<file path="src/rtl/wb_pkg.sv">
// Shared types for the writeback/retire unit: result-source encoding and the
// queued register-file write entry.
package wb_pkg;

  localparam int WB_DATA_W = 18;
  localparam int WB_REG_AW = 4;

  typedef enum logic [1:0] {
    SRC_ALU = 2'b00,
    SRC_MEM = 2'b01,
    SRC_PC4 = 2'b10
  } result_src_e;

  typedef struct packed {
    logic [WB_REG_AW-1:0] addr;
    logic [WB_DATA_W-1:0] data;
  } wb_entry_t;

endpackage

</file>
<file path="src/rtl/retire_fifo.sv">
// Circular retire queue of pending RF writes; all slots are exposed so the
// parent can run an age-ordered forwarding search.
module retire_fifo
  import wb_pkg::*;
#(
  parameter  int DEPTH = 4,
  localparam int PW    = $clog2(DEPTH),
  localparam int CW    = PW + 1
) (
  input  logic                  clk,
  input  logic                  rst,
  input  logic                  push,
  input  wb_entry_t             push_entry,
  input  logic                  pop,
  output wb_entry_t             head,
  output logic                  full,
  output logic                  empty,
  output logic [CW-1:0]         count,
  output logic [PW-1:0]         rd_ptr,
  output wb_entry_t [DEPTH-1:0] entries
);

  wb_entry_t [DEPTH-1:0] mem;
  logic [PW-1:0]         wr_ptr;
  logic                  do_push;
  logic                  do_pop;

  assign full    = (count == CW'(DEPTH));
  assign empty   = (count == '0);
  assign do_push = push && !full;
  assign do_pop  = pop && !empty;
  assign head    = mem[rd_ptr];
  assign entries = mem;

  // NOTE: storage is deliberately not reset; slots are only meaningful below
  // count, so clearing them would only add reset fan-out.
  always_ff @(posedge clk) begin
    if (do_push) mem[wr_ptr] <= push_entry;
  end

  // NOTE: sequential state uses non-blocking assignments so every register
  // samples pre-edge values regardless of statement order.
  always_ff @(posedge clk) begin
    if (!rst) begin
      wr_ptr <= '0;
      rd_ptr <= '0;
      count  <= '0;
    end else begin
      if (do_push) wr_ptr <= wr_ptr + PW'(1);
      if (do_pop)  rd_ptr <= rd_ptr + PW'(1);
      case ({do_push, do_pop})
        2'b10:   count <= count + CW'(1);
        2'b01:   count <= count - CW'(1);
        default: count <= count;
      endcase
    end
  end

endmodule

</file>
<file path="src/rtl/writeback_retire_unit.sv">
// W-stage result select plus a retire queue that decouples the pipe from a
// busy RF write port. Entry field widths come from wb_pkg.
module writeback_retire_unit
  import wb_pkg::*;
#(
  parameter  int DATA_W   = WB_DATA_W,
  parameter  int REG_AW   = WB_REG_AW,
  parameter  int DEPTH    = 4,
  parameter  int LINK_REG = 15,
  parameter  int ZERO_REG = 1,
  localparam int PW       = $clog2(DEPTH),
  localparam int CW       = PW + 1
) (
  input  logic              clk,
  input  logic              rst,
  input  logic              ValidW,
  output logic              ReadyW,
  input  logic              RegWriteW,
  input  logic              BranchLinkW,
  input  logic [1:0]        ResultSrcW,
  input  logic [REG_AW-1:0] RdW,
  input  logic [DATA_W-1:0] ALU_ResultW,
  input  logic [DATA_W-1:0] ReadDataW,
  input  logic [DATA_W-1:0] PCPlus4W,
  output logic [DATA_W-1:0] ResultW,
  input  logic              rf_ready,
  output logic              rf_we,
  output logic [REG_AW-1:0] rf_waddr,
  output logic [DATA_W-1:0] rf_wdata,
  input  logic [REG_AW-1:0] fwd_addr_a,
  input  logic [REG_AW-1:0] fwd_addr_b,
  output logic              fwd_hit_a,
  output logic              fwd_hit_b,
  output logic [DATA_W-1:0] fwd_data_a,
  output logic [DATA_W-1:0] fwd_data_b,
  output logic [CW-1:0]     q_count,
  output logic              overflow_err
);

  logic [DATA_W-1:0]     sel_data;
  logic [REG_AW-1:0]     sel_addr;
  logic                  accept;
  logic                  cand;
  logic                  bypass;
  logic                  push;
  logic                  pop;
  logic                  full;
  logic                  empty;
  logic [PW-1:0]         rd_ptr;
  wb_entry_t             head;
  wb_entry_t             cand_entry;
  wb_entry_t [DEPTH-1:0] entries;
  logic [DATA_W:0]       fwd_a;
  logic [DATA_W:0]       fwd_b;

  // NOTE: every combinational output gets a default first, so no path can
  // leave a variable unassigned and infer a latch.
  always_comb begin
    sel_data = ALU_ResultW;
    sel_addr = RdW;
    if (BranchLinkW) begin
      sel_data = PCPlus4W;
      sel_addr = REG_AW'(LINK_REG);
    end else begin
      case (result_src_e'(ResultSrcW))
        SRC_MEM: sel_data = ReadDataW;
        SRC_PC4: sel_data = PCPlus4W;
        default: sel_data = ALU_ResultW;
      endcase
    end
  end

  assign ResultW    = ValidW ? sel_data : '0;
  assign ReadyW     = !full;
  assign accept     = ValidW && ReadyW;
  assign cand       = accept && (RegWriteW || BranchLinkW) &&
                      !((ZERO_REG != 0) && (sel_addr == '0));
  assign cand_entry = '{addr: sel_addr, data: sel_data};

  // The queue may only be skipped when nothing older is waiting.
  assign pop    = !empty && rf_ready;
  assign bypass = empty && rf_ready && cand;
  assign push   = cand && !bypass;

  assign rf_we    = pop || bypass;
  assign rf_waddr = pop ? head.addr : (bypass ? sel_addr : '0);
  assign rf_wdata = pop ? head.data : (bypass ? sel_data : '0);

  always_ff @(posedge clk) begin
    if (!rst)                overflow_err <= 1'b0;
    else if (ValidW && full) overflow_err <= 1'b1;
  end

  retire_fifo #(.DEPTH(DEPTH)) u_fifo (
    .clk        (clk),
    .rst        (rst),
    .push       (push),
    .push_entry (cand_entry),
    .pop        (pop),
    .head       (head),
    .full       (full),
    .empty      (empty),
    .count      (q_count),
    .rd_ptr     (rd_ptr),
    .entries    (entries)
  );

  // Walks oldest to youngest so later matches overwrite earlier ones; the
  // in-flight candidate is youngest of all. Returns {hit, data}.
  function automatic logic [DATA_W:0] fwd_lookup(
    input logic [REG_AW-1:0]   a,
    input wb_entry_t [DEPTH-1:0] ents,
    input logic [PW-1:0]       rp,
    input logic [CW-1:0]       cnt,
    input logic                cv,
    input wb_entry_t           ce
  );
    logic              hit;
    logic [DATA_W-1:0] d;
    logic [PW-1:0]     idx;
    hit = 1'b0;
    d   = '0;
    for (int i = 0; i < DEPTH; i++) begin
      idx = rp + PW'(i);
      if ((CW'(i) < cnt) && (ents[idx].addr == a)) begin
        hit = 1'b1;
        d   = ents[idx].data;
      end
    end
    if (cv && (ce.addr == a)) begin
      hit = 1'b1;
      d   = ce.data;
    end
    return {hit, d};
  endfunction

  assign fwd_a      = fwd_lookup(fwd_addr_a, entries, rd_ptr, q_count, cand, cand_entry);
  assign fwd_b      = fwd_lookup(fwd_addr_b, entries, rd_ptr, q_count, cand, cand_entry);
  assign fwd_hit_a  = fwd_a[DATA_W];
  assign fwd_data_a = fwd_a[DATA_W-1:0];
  assign fwd_hit_b  = fwd_b[DATA_W];
  assign fwd_data_b = fwd_b[DATA_W-1:0];

endmodule
</file>
<file path="config.mk">
export PLATFORM = ihp-sg13g2
export DESIGN_NAME = writeback_retire_unit
export DESIGN_NICKNAME = d
export VERILOG_FILES = /design/src/rtl/wb_pkg.sv /design/src/rtl/retire_fifo.sv /design/src/rtl/writeback_retire_unit.sv
export SDC_FILE = /design/constraint.sdc
export NUM_CORES = 1
export LEC_CHECK = 0
export BUFFER_PORTS_ARGS = -buffer_cell sg13g2_buf_4
export CAP_MARGIN = 20
export CORE_ASPECT_RATIO = 1.75
export CORE_MARGIN = 17
export CORE_UTILIZATION = 40
export CTS_BUF_LIST = sg13g2_buf_16
export DETAILED_ROUTE_END_ITERATION = 8
export SLEW_MARGIN = 15
export SYNTH_ARGS = -nofsm -noshare
export SYNTH_HDL_FRONTEND = slang
export SYNTH_SLANG_ARGS = --single-unit
</file>
<file path="constraint.sdc">
create_clock -name clk -period 2 [get_ports clk]
set_input_delay 0.1 -clock clk [delete_from_list [all_inputs] [get_ports clk]]
set_output_delay 0.1 -clock clk [all_outputs]
set_load 0.1 [all_outputs]
</file>
==> flow_summary.json, run 1 <==
{
  "status": "finished with violations",
  "violations": "max-fanout violations, negative setup slack",
  "fanout_violations": 1,
  "synthCells": 1066,
  "place_ws_ns": -0.0708,
  "crit_required_ns": 1.90,
  "n_antenna_cell": 0,
  "cp-end-kind": "output port",
  "cts_tree": "built",
  "clk_latency_ns": 0.22,
  "synth.cells.most_frequent": "mux2_1, dfrbpq_1, nor2_1",
  "routedWlPerCell_um": 32.0,
  "timing.final.crit_period_ns": 2.12,
  "synthFlopType": "dfrbpq_1",
  "multiInputGateArea_um2": 10400,
  "cts_buffers": 17,
  "vias_per_cell": 6.50,
  "worst_hold_path_type": "in2reg",
  "hold_violations": 0,
  "yosysWarnings": 1,
  "fillCellCount": 2321,
  "synth_area_leader_cell": "dfrbpq_1",
  "period_share_pct": 106,
  "core_area_um2": 40400,
  "cts_max_path_buffers": 2,
  "cap_violations": 0,
  "grt_start_max_net_pins": 17,
  "design.portCount": 158,
  "netlist_area_um2": 16400,
  "drtAntennaViolNets": 0,
  "rows": 70,
  "skew_ns": 0.00269,
  "grt_pass1_wl_um": 67700,
  "worstPathArrival_ns": 2.02,
  "initial_core_util_pct": 40.5,
  "worstSetupStartpointType": "register",
  "synth_top_area_share_pct": 28.7,
  "ys_seq_elements": 96,
  "synth_area_leaders": "dfrbpq_1, mux2_1, a22oi_1",
  "path_max_fanout": 8,
  "yosysMostFrequentCell": "mux2_1",
  "setup_slack_ns": -0.117,
  "vias": 9362,
  "remaining_drc_errors": 0,
  "fmax_ghz": 0.472,
  "setup_viol": 36,
  "rsz0062_at_grt": "yes",
  "seq_area_um2": 4710,
  "timing.hold.ws_ns": 0.0393,
  "p_leak_nw": 1330,
  "antenna_found_initial": 0,
  "grt_overflow": 0,
  "die_area_um2": 56400,
  "clk_pin_slew_ns": 0.03,
  "drt-initial-drc-count": 727,
  "port-buffer-count": 157,
  "nWellTaps": 0,
  "root_buffer": "buf_16",
  "p_per_area_nw_per_um2": 356,
  "grt_pass1_vias": 9180,
  "seq_area_frac_synth_pct": 28.7,
  "routed_wl_um": 46000,
  "p_total_mw": 7.68,
  "area_delta_synth_final_pct": 31.6,
  "clock-sinks": 96,
  "drv_slew": 0,
  "drive_above_1_share_pct": 20.2,
  "slew_headroom_pct": 84.1,
  "routabilityCongestion": 0.496,
  "setup_tns_ns": -2.42,
  "drt-pass1-iter-count": 5,
  "worst_slew_pin_slew_ns": 0.399,
  "track_usage_pct": 10.8,
  "die_w_um": 187,
  "syn_avg_cell_area_um2": 15.4,
  "die_h_um": 302,
  "ir_worst_vdd_mv": 31.8,
  "nNetsFinal": 1501,
  "fin_util_pct": 53.4,
  "h-tree-depth": 4,
  "synthDistinctLibCells": 35,
  "hpwl_um": 38100,
  "crit_type": "reg2out"
}
## per-stage QoR
stage / cell area, µm² / instances
floorplan: 17100 / 1161
global placement: 19900 / 1382
detailed placement: 19900 / 1382
CTS: 21400 / 1434
global route: 21500 / 1440
finish: 21500 / 1440
## logic make-up after synthesis
kind of cell	synth area share, %
buffers and inverters	8.43
muxes	27.1
other	0.0443
AOI/OAI and AO/OA	15.5
DFF	28.7
and+or+nand+nor	16.9
xor gates and xnor gates	3.28
## placed cells by master (no fill, tap or decap), types with 19 or more instances in the layout
master,n
a21o_1,28
a21oi_1,43
a221oi_1,27
a22oi_1,76
and2_1,40
and3_1,20
buf_1,120
buf_2,50
buf_4,136
buf_8,60
dfrbpq_1,91
inv_1,53
mux2_1,213
nand2_1,39
nor2_1,82
nor2b_1,19
nor3_1,25
o21ai_1,63
tiehi,96
xor2_1,19
## area by class of cell
type,instances,area share (%)
inverters,39,0.994
tie cells,96,3.23
repair buffers,366,21.9
multi-input cells,811,48.1
clock buffers,17,3.58
clock inverters,15,0.379
flip-flops and latches,96,21.9
## worst max-delay path: stages, from the launching register on
cell      delay [ns]
dfrbpq_2        0.22
buf_4           0.14
mux4_1          0.25
xor2_1          0.11
nor2_1          0.09
and4_1          0.20
nand2b_1        0.09
buf_4           0.12
buf_8           0.09
nor3_1          0.04
a221oi_1        0.25
buf_8           0.18
## where the power goes
part	switching [mW]	internal, mW	total, mW
Clock	0.629	1.25	1.88
Combinational	1.22	1.06	2.28
Sequential	0.278	3.24	3.52
## flip-flops by register name, indices dropped and copies added (netlist names)
| register | count |
|---|---|
| overflow_err | 1 |
| u_fifo.count | 3 |
| u_fifo.entries | 88 |
| u_fifo.rd_ptr | 2 |
| u_fifo.wr_ptr | 2 |
## path summary, 6_finish.rpt
check	endpoint	slack, ns	start	cells after the start
setup / recovery	fwd_data_b[0]	-0.12	u_fifo.rd_ptr[0]	11
hold / removal	u_fifo.wr_ptr[0]	0.04	rst	2
setup reg to reg	u_fifo.entries[8]	0.26	u_fifo.count[2]	7
hold reg to reg	overflow_err	0.29	overflow_err	2
## what timing repair did
item / CTS / global route
pin swaps: 21 / 23
hold buffers: 0 / 0
gates resized for setup: 71 / 27
setup buffers: 20 / 7
endpoints found under the setup margin: 40 / 42
## routing by layer
metal	GRT usage [%]	wire, µm
Metal5	0	46
Metal4	1.93	4560
Metal3	13.7	16400
Metal2	29.4	25000
Power figures use the tool's default switching activity.
==> run 2: changes to the inputs <==
--- a/config.mk
+++ b/config.mk
@@ -9,7 +9,7 @@
 export CAP_MARGIN = 20
 export CORE_ASPECT_RATIO = 1.75
 export CORE_MARGIN = 17
-export CORE_UTILIZATION = 40
+export CORE_UTILIZATION = 25
 export CTS_BUF_LIST = sg13g2_buf_16
 export DETAILED_ROUTE_END_ITERATION = 8
 export SLEW_MARGIN = 15
==> constraint.sdc (replaced) <==
create_clock -name clk -period 2 [get_ports clk]
set_input_delay 0.2 -clock clk [delete_from_list [all_inputs] [get_ports clk]]
set_output_delay 0.2 -clock clk [all_outputs]
set_load 0.1 [all_outputs]
==> run 2 against run 1 <==
Maximum frequency decreased by 6.8%. Final cell count increased by 5.0%. Die area rose by 50%. Design area increased by 6.2%. Critical path depth rose by 3. Sequential share of layout area shrank 1.3 points. Sequential power increased by 1%. Total power increased by 4.5%. Non-clock buffer count increased by 72. The run still ends with max-fanout violations, negative setup slack unresolved. Wire length up 12%. Combinational power rose by 11%. Clock power rose by 3%.
==> flow_summary.json, run 2 (synthesis results as in run 1) <==
{
  "drtAntennaViolNets": 0,
  "dr_wl_metal4_um": 4890,
  "rsz0062_at_grt": "yes",
  "status": "finished with violations",
  "crit_required_ns": 1.80,
  "skew_ns": 0.00516,
  "drv_slew": 0,
  "drive_above_1_share_pct": 23.5,
  "fanout_violations": 1,
  "root_buffer": "buf_16",
  "timing.final.crit_period_ns": 2.27,
  "core_area_um2": 64900,
  "h-tree-depth": 4,
  "design.portCount": 158,
  "cts_buffers": 17,
  "slew_headroom_pct": 80.4,
  "fillCellCount": 4213,
  "routabilityCongestion": 0.513,
  "nWellTaps": 0,
  "nNetsFinal": 1573,
  "fin_util_pct": 35.2,
  "fmax_ghz": 0.440,
  "remaining_drc_errors": 0,
  "worst_hold_path_type": "in2reg",
  "final_common_cell": "mux2_1",
  "grt_pass1_wl_um": 74400,
  "grt_start_max_net_pins": 17,
  "hpwl_um": 42500,
  "cap_violations": 0,
  "wl_metal2_um": 27600,
  "clk_pin_slew_ns": 0.03,
  "crit_type": "reg2out",
  "path_max_fanout": 8,
  "antenna_found_initial": 0,
  "clock-sinks": 96,
  "cts_max_path_buffers": 2,
  "place_ws_ns": -0.209,
  "hold_violations": 0,
  "vias_per_cell": 6.50,
  "die_h_um": 373,
  "setup_slack_ns": -0.272,
  "p_total_mw": 8.02,
  "n_antenna_cell": 0,
  "routedWlPerCell_um": 34.0,
  "worstPathArrival_ns": 2.07,
  "die_area_um2": 84700,
  "grt_overflow": 0,
  "wl_metal3_um": 18800,
  "cts_tree": "built",
  "rows": 89,
  "dp_cells": 1434,
  "layout_common_cells": "mux2_1, buf_1, buf_4",
  "largest_register_ffs": 88,
  "p_leak_nw": 2800,
  "worstSetupStartpointType": "register",
  "vias": 9821,
  "routed_wl_um": 51400,
  "initial_core_util_pct": 25.2,
  "worst_slew_pin_slew_ns": 0.492,
  "period_share_pct": 114,
  "grt_pass1_vias": 9306,
  "track_usage_pct": 7.91,
  "port-buffer-count": 157,
  "clk_latency_ns": 0.23,
  "area_delta_synth_final_pct": 39.7,
  "setup_viol": 38,
  "drt-pass1-iter-count": 5,
  "instances_no_fill": 1512,
  "cp-end-kind": "output port",
  "ctsHoldBuffers": 0,
  "violations": "max-fanout violations, negative setup slack",
  "die_w_um": 227,
  "ir_worst_vdd_mv": 10.5,
  "p_per_area_nw_per_um2": 350,
  "drt-initial-drc-count": 1113
}
[run 2: cell types whose count changed in the layout (fill, tap and decap cells not counted), sizes merged]
cell | before | now
buf | 383 | 455
[run 2: layout make-up]
cell class                      count  area, µm²  area share (%)
Clock buffer                       17        771            3.37
Clock inverter                     15       81.6           0.357
Inverter                           39        214           0.936
Multi-Input combinational cell    811      10400            45.7
Sequential cell                    96       4710            20.6
Tie cell                           96        697            3.04
Timing Repair Buffer              438       5960            26.0
[run 2: worst paths after layout]
| path | start | to | slack [ns] | depth (start not counted) |
|---|---|---|---|---|
| setup / recovery | u_fifo.rd_ptr[1] | fwd_data_b[17] | -0.27 | 14 |
| hold / removal | rst | u_fifo.wr_ptr[0] | 0.13 | 2 |
| setup reg to reg | u_fifo.count[0] | u_fifo.entries[34] | 0.35 | 10 |
| hold reg to reg | overflow_err | overflow_err | 0.29 | 2 |
[run 2: where the power goes]
group	switching, mW	internal (mW)
Sequential	0.324	3.24
Combinational	1.30	1.24
Clock	0.673	1.25
Total	2.29	5.72
[run 2: timing repair]
| action | CTS | global route |
|---|---|---|
| resized for setup | 108 | 55 |
| endpoints found under the setup margin | 46 | 63 |
| cloned | 0 | 0 |
| setup buffers | 26 | 22 |
| pin swaps | 35 | 46 |
[run 2: stage by stage]
step / setup TNS, ns / hold WS (ns) / area [µm²]
floorplan: -12.07 / 0.272 / 17100
global placement: -2.68 / 0.280 / 20400
detailed placement: -3.48 / 0.285 / 20400
CTS: -8.76 / 0.104 / 22200
global route: -11.70 / 0.0948 / 22900
finish: -7.23 / 0.134 / 22900
[run 2: routing by layer]
metal | vias to the layer above | part of all wire (%) | global-route usage (%)
Metal1 | 4718 | - | -
Metal5 | - | 0.041 | 0
Metal3 | 544 | 37 | 10.1
Metal4 | 4 | 9.5 | 1.26
Metal2 | 4555 | 54 | 21.6
[run 2: critical path, stage by stage, from the launching register on]
cell and delay (ns):
dfrbpq_2 0.21, buf_2 0.10, buf_8 0.08, mux4_1 0.17, buf_2 0.11, nand3b_1 0.08
a221oi_1 0.21, buf_1 0.13, nand2_2 0.07, buf_8 0.10, buf_1 0.08, and3_1 0.08
nor3_1 0.10, a221oi_1 0.17, buf_8 0.16
==> run 3: changes to the inputs <==
--- a/config.mk
+++ b/config.mk
@@ -5,6 +5,7 @@
 export SDC_FILE = /design/constraint.sdc
 export NUM_CORES = 1
 export LEC_CHECK = 0
+export ABC_AREA = 1
 export BUFFER_PORTS_ARGS = -buffer_cell sg13g2_buf_4
 export CAP_MARGIN = 20
 export CORE_ASPECT_RATIO = 1.75
==> run 3 against run 2 <==
Largest power group is now combinational cells. Worst setup slack better by 0.19 ns. Via count rose by 14%. Synthesized area is 4.4% higher. Critical path type unchanged. Critical endpoint is now fwd_data_a[12]. Design area increased by 1.4%. Sequential cell count unchanged. The flow still finishes with violations (max-fanout violations, negative setup slack). Combinational power up 94%.
==> flow_summary.json, run 3 <==
{
  "p_sw_mw": 4.01,
  "synth_top_area_share_pct": 27.5,
  "cp-end-kind": "output port",
  "worst_hold_path_type": "in2reg",
  "power_frac_seq_pct": 35.6,
  "seq_area_frac_synth_pct": 27.5,
  "timing.hold.ws_ns": 0.151,
  "hpwl_um": 42400,
  "p_clk_share_pct": 17.8,
  "slew_headroom_pct": 84.5,
  "skew_ns": 0.00745,
  "largest_register_ffs": 88,
  "grt_pass1_vias": 10682,
  "worstPathCellList": "buf_8 > buf_8 > o21ai_1 > nand2_1 > nand2_2 > xnor2_1 > nor2_2 > nand2_2 > buf_4 > buf_8 > nand2_2 > buf_8 > nand2_2 > nand2_1 > nand2_2 > a21oi_2 > buf_8",
  "remaining_drc_errors": 0,
  "timing.final.crit_period_ns": 2.09,
  "power_switching_share_pct": 38.1,
  "synthXorXnorAreaFrac_pct": 2.72,
  "rsz0062_at_grt": "yes",
  "synth_comb_area_leader": "simple AND/OR/NAND/NOR gates",
  "worstPathArrival_ns": 1.89,
  "vias": 11200,
  "p_leak_nw": 2940,
  "violations": "max-fanout violations, negative setup slack",
  "routed_wl_um": 50100,
  "core_area_um2": 67900,
  "clk_pin_slew_ns": 0.03,
  "track_usage_pct": 7.56,
  "grt_pass1_wl_um": 75700,
  "drv_slew": 0,
  "synthCells": 1570,
  "fmax_ghz": 0.479,
  "place_ws_ns": -0.0480,
  "grt_start_max_net_pins": 17,
  "vias_per_cell": 5.68,
  "n_antenna_cell": 0,
  "cts_max_path_buffers": 2,
  "cts_buffers": 17,
  "drt-pass1-iter-count": 4,
  "drive_above_1_share_pct": 23.7,
  "nNetsFinal": 2032,
  "clock-sinks": 96,
  "root_buffer": "buf_16",
  "p_comb_share_pct": 46.6,
  "h-tree-depth": 4,
  "period_share_pct": 104,
  "muxShareOfSynthArea_pct": 1.06,
  "synth_area_leader_cell": "dfrbpq_1",
  "grt_overflow": 0,
  "p_total_mw": 10.5,
  "p_per_area_nw_per_um2": 453,
  "die_h_um": 380,
  "clk_latency_ns": 0.22,
  "worst_slew_pin_slew_ns": 0.387,
  "syn_avg_cell_area_um2": 10.9,
  "design.portCount": 158,
  "cap_violations": 0,
  "p_int_mw": 6.50,
  "fin_util_pct": 34.2,
  "area_delta_synth_final_pct": 35.8,
  "yosysWarnings": 1,
  "crit_required_ns": 1.80,
  "port-buffer-count": 157,
  "ys_seq_elements": 96,
  "rows": 91,
  "routabilityCongestion": 0.579,
  "synth.cells.most_frequent": "nand2_1, o21ai_1, inv_1",
  "netlist_area_um2": 17100,
  "r2r_slack_ns": 0.15,
  "routedWlPerCell_um": 25.4,
  "yosysMostFrequentCell": "nand2_1",
  "synthFlopType": "dfrbpq_1",
  "antenna_found_initial": 0,
  "cp_slowest_cell": "dfrbpq_2",
  "cts_tree": "built",
  "drt-initial-drc-count": 636,
  "status": "finished with violations",
  "hold_violations": 0,
  "layout_common_cells": "nand2_1, o21ai_1, inv_1",
  "setup_slack_ns": -0.0870,
  "synth_compound_area_share_pct": 21.4,
  "synth_area_leaders": "dfrbpq_1, nand2_1, o21ai_1",
  "die_w_um": 232,
  "nWellTaps": 0,
  "path_max_fanout": 8,
  "die_area_um2": 88000,
  "ir_worst_vdd_mv": 15.0,
  "final_common_cell": "nand2_1",
  "cp_slowest_stage_delay_ns": 0.22,
  "worstSetupStartpointType": "register",
  "synthDistinctLibCells": 30,
  "setup_viol": 34,
  "crit_type": "reg2out",
  "initial_core_util_pct": 25.2,
  "fanout_violations": 1,
  "drtAntennaViolNets": 0,
  "synthSimpleGateAreaFrac_pct": 33.1
}
run 3: critical path: cells and delay by family, from the launching register on:
kind	cells	cell delay (ns)
flops	1	0.22
xor+xnor	1	0.11
simple gates	8	0.57
compound gates	2	0.20
buf+inv	6	0.56
run 3: area by class of cell:
type / count / area [µm²]
clock buffer: 17 / 771
clock inverter: 15 / 81.6
fill: 4626 / 44700
inverter: 190 / 1100
multi-input combinational: 1166 / 10500
sequential: 96 / 4710
tie: 96 / 697
timing repair buffer: 391 / 5380
run 3: power groups by stage:
stage | Sequential [mW] | Clock, mW | Combinational, mW
floorplan | 3.71 | 0 | 3.23
global placement | 3.74 | 0 | 4.38
detailed placement | 3.76 | 0 | 4.46
CTS | 3.74 | 1.90 | 4.76
global route | 3.79 | 1.97 | 5.35
finish | 3.74 | 1.87 | 4.90
run 3: per-layer routing:
layer / part of all wire [%] / wire length, µm / track usage [%] / vias up
Metal1: - / - / - / 5727
Metal2: 50 / 25100 / 19.2 / 5008
Metal3: 43 / 21500 / 11.5 / 454
Metal4: 6.9 / 3450 / 0.432 / 11
Metal5: 0.17 / 85 / 0 / -
run 3: timing repair:
action | CTS | global route
pin swaps | 32 | 35
resized for setup | 134 | 87
hold endpoints to repair | 0 | 0
setup buffers | 27 | 7
hold buffers | 0 | 0
setup endpoints to repair | 45 | 52
run 3: final timing paths:
kind | start | to | depth (start not counted)
max reg2reg | u_fifo.count[0] | u_fifo.entries[32] | 17
min reg2reg | overflow_err | overflow_err | 2
max | u_fifo.rd_ptr[0] | fwd_data_a[12] | 17
min | rst | u_fifo.count[2] | 3
run 3: per-stage QoR:
stage / setup TNS, ns / instances / cell area [µm²]
2_1_floorplan: -4.67 / 1665 / 18000
3_3_place_gp: -0.100 / 1907 / 20800
5_1_grt: -8.87 / 1971 / 23200
6_report: -1.30 / 1971 / 23200
3_5_place_dp: -0.261 / 1907 / 20800
4_1_cts: -2.56 / 1964 / 22700
run 3: cell families after synthesis:
family                    count (synthesis)
and+or+nand+nor                         737
AOI/OAI and AO/OA                       387
buffers and inverters                   307
DFF                                      96
xor gates and xnor gates                 32
muxes                                    10
other                                     1
